**src/rtl/ex_stage_pipe.sv**
```systemverilog
// ex_stage_pipe: execute stage between ID and MEM.
//   Single-cycle ALU (ADD/SUB/logic/shifts/compares), a multi-cycle
//   multiply, and branch/jump redirect resolution, with a valid/ready
//   handshake on both sides and an output register that holds under
//   backpressure.
// Ports:
//   clk, rst_n                 clock, async active-low reset
//   in_valid / in_ready        operation handshake from ID
//   rs1_data, rs2_data, imm, pc operands, immediate, instruction PC
//   alu_op, alu_src            operation select, operand-B select (1 = imm)
//   branch, jump, jump_reg     control-transfer kind
//   flush                      discard held / in-flight operation
//   out_valid / out_ready      result handshake toward MEM
//   alu_result, rs2_fwd, pc_target, branch_taken  registered results
//   busy                       multiply in progress
module ex_stage_pipe #(
   parameter int XLEN       = 32,
   parameter int MUL_CYCLES = 4
) (
   input  logic            clk,
   input  logic            rst_n,
   input  logic            in_valid,
   output logic            in_ready,
   input  logic [XLEN-1:0] rs1_data,
   input  logic [XLEN-1:0] rs2_data,
   input  logic [XLEN-1:0] imm,
   input  logic [XLEN-1:0] pc,
   input  logic [3:0]      alu_op,
   input  logic            alu_src,
   input  logic            branch,
   input  logic            jump,
   input  logic            jump_reg,
   input  logic            flush,
   output logic            out_valid,
   input  logic            out_ready,
   output logic [XLEN-1:0] alu_result,
   output logic [XLEN-1:0] rs2_fwd,
   output logic [XLEN-1:0] pc_target,
   output logic            branch_taken,
   output logic            busy
);

   localparam int SHW = $clog2(XLEN);
   localparam logic [XLEN-1:0] FOUR     = XLEN'(4);
   localparam logic [3:0]      CNT_INIT = 4'(MUL_CYCLES - 1);

   typedef enum logic [1:0] {IDLE, MUL, HOLD} state_t;

   typedef enum logic [3:0] {
      OP_ADD  = 4'd0,  OP_SUB = 4'd1, OP_AND = 4'd2, OP_OR  = 4'd3,
      OP_XOR  = 4'd4,  OP_SLL = 4'd5, OP_SRL = 4'd6, OP_SRA = 4'd7,
      OP_SLT  = 4'd8,  OP_SLTU = 4'd9, OP_MUL = 4'd10
   } alu_op_e;

   state_t            state_q;
   logic [3:0]        cnt_q;
   logic              busy_q, out_valid_q, branch_taken_q;
   logic [XLEN-1:0]   alu_result_q, rs2_fwd_q, pc_target_q;
   // Operands and redirect candidates parked for the multiply
   logic [XLEN-1:0]   mul_a_q, mul_b_q, tgt_q, link_q;
   logic              jmp_q, br_q;

   logic [XLEN-1:0]   opb, alu_d, link_d, jr_sum, taken_tgt_d, tgt_d, result_d, prod;
   logic [SHW-1:0]    shamt;
   logic              taken_d, mul_taken, accept;

   assign opb    = alu_src ? imm : rs2_data;
   assign shamt  = opb[SHW-1:0];

   // Multiply is not produced here; it has its own registered path.
   always_comb begin
      alu_d = '0;
      case (alu_op)
         OP_ADD:  alu_d = rs1_data + opb;
         OP_SUB:  alu_d = rs1_data - opb;
         OP_AND:  alu_d = rs1_data & opb;
         OP_OR:   alu_d = rs1_data | opb;
         OP_XOR:  alu_d = rs1_data ^ opb;
         OP_SLL:  alu_d = rs1_data << shamt;
         OP_SRL:  alu_d = rs1_data >> shamt;
         OP_SRA:  alu_d = $signed(rs1_data) >>> shamt;
         OP_SLT:  alu_d = {{(XLEN-1){1'b0}}, $signed(rs1_data) < $signed(opb)};
         OP_SLTU: alu_d = {{(XLEN-1){1'b0}}, rs1_data < opb};
         default: alu_d = '0;
      endcase
   end

   assign link_d      = pc + FOUR;
   assign jr_sum      = rs1_data + imm;
   assign taken_tgt_d = jump_reg ? {jr_sum[XLEN-1:1], 1'b0} : (pc + imm);
   assign taken_d     = jump_reg | jump | (branch && (alu_d == '0));
   assign tgt_d       = taken_d ? taken_tgt_d : link_d;
   assign result_d    = (jump | jump_reg) ? link_d : alu_d;

   // Multiply completion: branch condition evaluated on the product
   assign prod      = mul_a_q * mul_b_q;
   assign mul_taken = jmp_q | (br_q && (prod == '0));

   assign in_ready = !busy_q && (!out_valid_q || out_ready) && !flush;
   assign accept   = in_valid && in_ready;

   always_ff @(posedge clk or negedge rst_n) begin
      if (!rst_n) begin
         state_q        <= IDLE;
         cnt_q          <= '0;
         busy_q         <= 1'b0;
         out_valid_q    <= 1'b0;
         branch_taken_q <= 1'b0;
         alu_result_q   <= '0;
         rs2_fwd_q      <= '0;
         pc_target_q    <= '0;
         mul_a_q        <= '0;
         mul_b_q        <= '0;
         tgt_q          <= '0;
         link_q         <= '0;
         jmp_q          <= 1'b0;
         br_q           <= 1'b0;
      end else if (flush) begin
         state_q        <= IDLE;
         cnt_q          <= '0;
         busy_q         <= 1'b0;
         out_valid_q    <= 1'b0;
         branch_taken_q <= 1'b0;
      end else if (accept) begin
         rs2_fwd_q <= rs2_data;
         if (alu_op == OP_MUL) begin
            state_q        <= MUL;
            cnt_q          <= CNT_INIT;
            busy_q         <= 1'b1;
            out_valid_q    <= 1'b0;
            branch_taken_q <= 1'b0;
            mul_a_q        <= rs1_data;
            mul_b_q        <= opb;
            tgt_q          <= taken_tgt_d;
            link_q         <= link_d;
            jmp_q          <= jump | jump_reg;
            br_q           <= branch;
         end else begin
            state_q        <= HOLD;
            out_valid_q    <= 1'b1;
            alu_result_q   <= result_d;
            pc_target_q    <= tgt_d;
            branch_taken_q <= taken_d;
         end
      end else begin
         case (state_q)
            MUL: begin
               if (cnt_q == 4'd0) begin
                  state_q        <= HOLD;
                  busy_q         <= 1'b0;
                  out_valid_q    <= 1'b1;
                  alu_result_q   <= jmp_q ? link_q : prod;
                  pc_target_q    <= mul_taken ? tgt_q : link_q;
                  branch_taken_q <= mul_taken;
               end else begin
                  cnt_q <= cnt_q - 4'd1;
               end
            end
            HOLD: begin
               if (out_ready) begin
                  state_q        <= IDLE;
                  out_valid_q    <= 1'b0;
                  branch_taken_q <= 1'b0;
               end
            end
            default: ;
         endcase
      end
   end

   assign busy         = busy_q;
   assign out_valid    = out_valid_q;
   assign alu_result   = alu_result_q;
   assign rs2_fwd      = rs2_fwd_q;
   assign pc_target    = pc_target_q;
   assign branch_taken = branch_taken_q;

endmodule

```
**config.mk**
```make
export PLATFORM = ihp-sg13g2
export DESIGN_NAME = ex_stage_pipe
export DESIGN_NICKNAME = d
export VERILOG_FILES = /design/src/rtl/ex_stage_pipe.sv
export SDC_FILE = /design/constraint.sdc
export NUM_CORES = 2
export LEC_CHECK = 0
export ABC_AREA = 0
export ABC_CLOCK_PERIOD_IN_PS = 4600
export BUFFER_PORTS_ARGS = -buffer_cell sg13g2_buf_2
export CAP_MARGIN = 15
export CORE_MARGIN = 22
export CORE_UTILIZATION = 35
export DETAILED_ROUTE_END_ITERATION = 10
export GPL_TIMING_DRIVEN = 0
export SKIP_CTS_REPAIR_TIMING = 1
export SYNTH_ARGS = -nofsm -noshare
export SYNTH_HDL_FRONTEND = slang
export SYNTH_SLANG_ARGS = --single-unit
```
**constraint.sdc**
```tcl
create_clock -name clk -period 4.6 [get_ports clk]
set_input_delay 0.46 -clock clk [delete_from_list [all_inputs] [get_ports clk]]
set_output_delay 0.46 -clock clk [all_outputs]
set_load 0.02 [all_outputs]
```
==> results.json <==
{
  "p_leak_nw": 9526,
  "fin_nets": 8686,
  "fin_hold_ws_ns": 0.2824,
  "ant_nets": 0,
  "setup_ws_ns": -1.534,
  "fin_tns_setup_ns": -55.31,
  "h-tree-depth": 3,
  "remaining_drc_errors": 0,
  "syn_area_mm2": 0.08591,
  "vias": 59778,
  "worst_path_largest_cell_delay_ns": 0.67,
  "rsz0062_at_grt": "yes",
  "numPortBuffers": 141,
  "drtPass1Iterations": 6,
  "syn_to_final_growth_pct": 15.83,
  "place_inst": 8148,
  "final_common_cell": "buf_1",
  "fmax_ghz": 0.1630,
  "period_needed_ns": 6.134,
  "hold_depth": 2,
  "finalHoldViolCount": 0,
  "maxSlewHeadroom": 0.6896,
  "routed_wl_um": 313300,
  "num_io_pins": 241,
  "cp_num_cells": 41,
  "clk_pin_slew_ns": 0.03,
  "well_tap_count": 0,
  "cts.sinks": 234,
  "final_cell_mix": "buf_1 (1199), nand2_1 (1184), o21ai_1 (819), xnor2_1 (793), nor2_1 (575)",
  "power_density_mw_per_mm2": 290.9,
  "syn_avg_cell_area_um2": 11.38,
  "cp_max_fo": 8,
  "grtUsagemetal2": 0.2838,
  "setup_viol": 43,
  "via_per_inst": 6.993,
  "use_metal3": 0.2129,
  "multiInputGateArea_mm2": 0.06428,
  "ir_drop_uv": 24240,
  "status": "complete, but fails checks",
  "grt_max_degree": 9,
  "drive_gt1_frac": 0.1147,
  "wl_per_cell_um": 36.65,
  "finalMaxSlewViolations": 0,
  "antenna_found_initial": 1,
  "slowest_stage": "a221oi_1",
  "yosys_warnings": 1,
  "grt_pass1_wl_um": 429100,
  "holdCritPathClass": "reg2reg",
  "cts_root_buffer": "buf_16",
  "grtUsageTotal": 0.1311,
  "synth_seq_cells": 234,
  "busiest_layer": "Metal2",
  "drv_fanout": 0,
  "ys_types": 37,
  "cp.buffers_inverters": 14,
  "design.core.area_mm2": 0.2432,
  "start_util": 0.3533,
  "gp_congestion": 0.6383,
  "die_area_mm2": 0.2910,
  "cts_tree": "built",
  "grt-ovfl-total": 0,
  "numCtsBuffers": 39,
  "row_count": 130,
  "cts_buffer_depth": 3,
  "die-height_um": 539.4,
  "violations": "negative setup slack",
  "dp_hpwl_um": 262100,
  "final_cells": 8548,
  "post-place-ws_ns": -3.847,
  "worstPathArrival_ns": 6.24,
  "min_period_over_period": 1.333,
  "grt_pass1_vias": 53720,
  "path_delay_family": "compound AO/OA/AOI/OAI gates",
  "clock_skew_ns": 0.01585,
  "yosysSeqAreaShare": 0.1334,
  "cap_violations": 0,
  "syn_inst": 7549,
  "critical_path_class": "reg2reg",
  "cp.required_ns": 4.71,
  "synth_fp_nets": 7690,
  "metal4_usage": 0.03218,
  "fillers": 15757,
  "die_w_um": 539.4,
  "drt-initial-drc-count": 6017,
  "worstMarginPinSlew_ns": 0.7783,
  "worst-r2r-cell-count": 41,
  "clock_latency_ns": 0.28,
  "power.total_mw": 28.95,
  "register_area_mm2": 0.01149,
  "crit_path_start_kind": "register",
  "endpoint_kind": "register"
}
==> tightest hold or removal path, delay by kind of cell (launching register included) <==
kind | cells | cell delay, ns
flops | 1 | 0.17
simple gates | 1 | 0.04
compound gates | 1 | 0.04
==> cell type report <==
class / count / area share
inverter: 167 / 0.009208
clock inverter: 1 / 0.00005470
multi-input combinational: 6150 / 0.6459
antenna: 1 / 0.00005470
timing repair buffer: 970 / 0.1054
clock buffer: 42 / 0.01915
sequential: 234 / 0.1155
buffer: 983 / 0.1047
==> metal layers <==
| metal | vias up | routed length, um |
|---|---|---|
| Metal2 | 27683 | 127200 |
| Metal4 | 364 | 43580 |
| Metal5 | - | 4821 |
| Metal3 | 4332 | 137700 |
| Metal1 | 27399 | - |
==> Yosys cell counts, drive strengths merged <==
master / number / area (um^2)
nand3b: 22 / 279.4
nor4: 52 / 587.9
o21ai: 819 / 7430
a22oi: 159 / 1725
nand3: 147 / 1334
nand4: 128 / 1393
a21oi: 543 / 5040
nand2: 1221 / 8883
a21o: 173 / 2197
mux4: 11 / 419.1
xor2: 279 / 4050
and2: 172 / 1560
nand2b: 120 / 1089
mux2: 223 / 4046
dfrbpq: 234 / 11460
or3: 38 / 482.6
or4: 11 / 159.7
buf: 998 / 9899
and3: 66 / 838.3
or2: 133 / 1207
and4: 22 / 319.3
nor2b: 105 / 956.2
nor3: 154 / 1419
inv: 167 / 909.0
nor2: 596 / 4340
a221oi: 163 / 2366
xnor2: 793 / 11510
==> final timing paths <==
path	start	end	slack, ns
max in group asynchronous	rst_n	link_q[29]	2.82
max	mul_a_q[5]	pc_target[1]	-1.53
min in group asynchronous	rst_n	rs2_fwd[23]	0.88
min reg2reg	mul_b_q[31]	mul_b_q[31]	0.28
min	mul_b_q[31]	mul_b_q[31]	0.28
max reg2reg	mul_a_q[5]	pc_target[1]	-1.53
==> state kept, by name (all words and copies together) (netlist names) <==
name	count
link_q	32
mul_b_q	32
br_q	1
jmp_q	1
branch_taken	1
cnt_q	4
alu_result	32
pc_target	32
busy	1
state_q	2
tgt_q	32
rs2_fwd	32
mul_a_q	32
==> where the power goes <==
| group | internal (mW) | switching [mW] |
|---|---|---|
| Clock | 1.33 | 0.707 |
| Combinational | 10.2 | 13.1 |
| Sequential | 3.39 | 0.252 |
==> cell families after synthesis <==
group	Yosys count	synth area share
compound gates	1857	0.2184
xor+xnor	1072	0.1811
buf+inv	1165	0.1258
flops	234	0.1334
mux	234	0.05198
simple gates	2987	0.2893
==> metrics by stage <==
stage / utilization / instance area, um^2
floorplan: - / 85910
global placement: 0.3585 / 87190
detailed placement: 0.3722 / 90510
CTS: 0.3801 / 92420
global route: 0.4092 / 99510
finish: 0.4092 / 99510
Power figures use the tool's default switching activity.
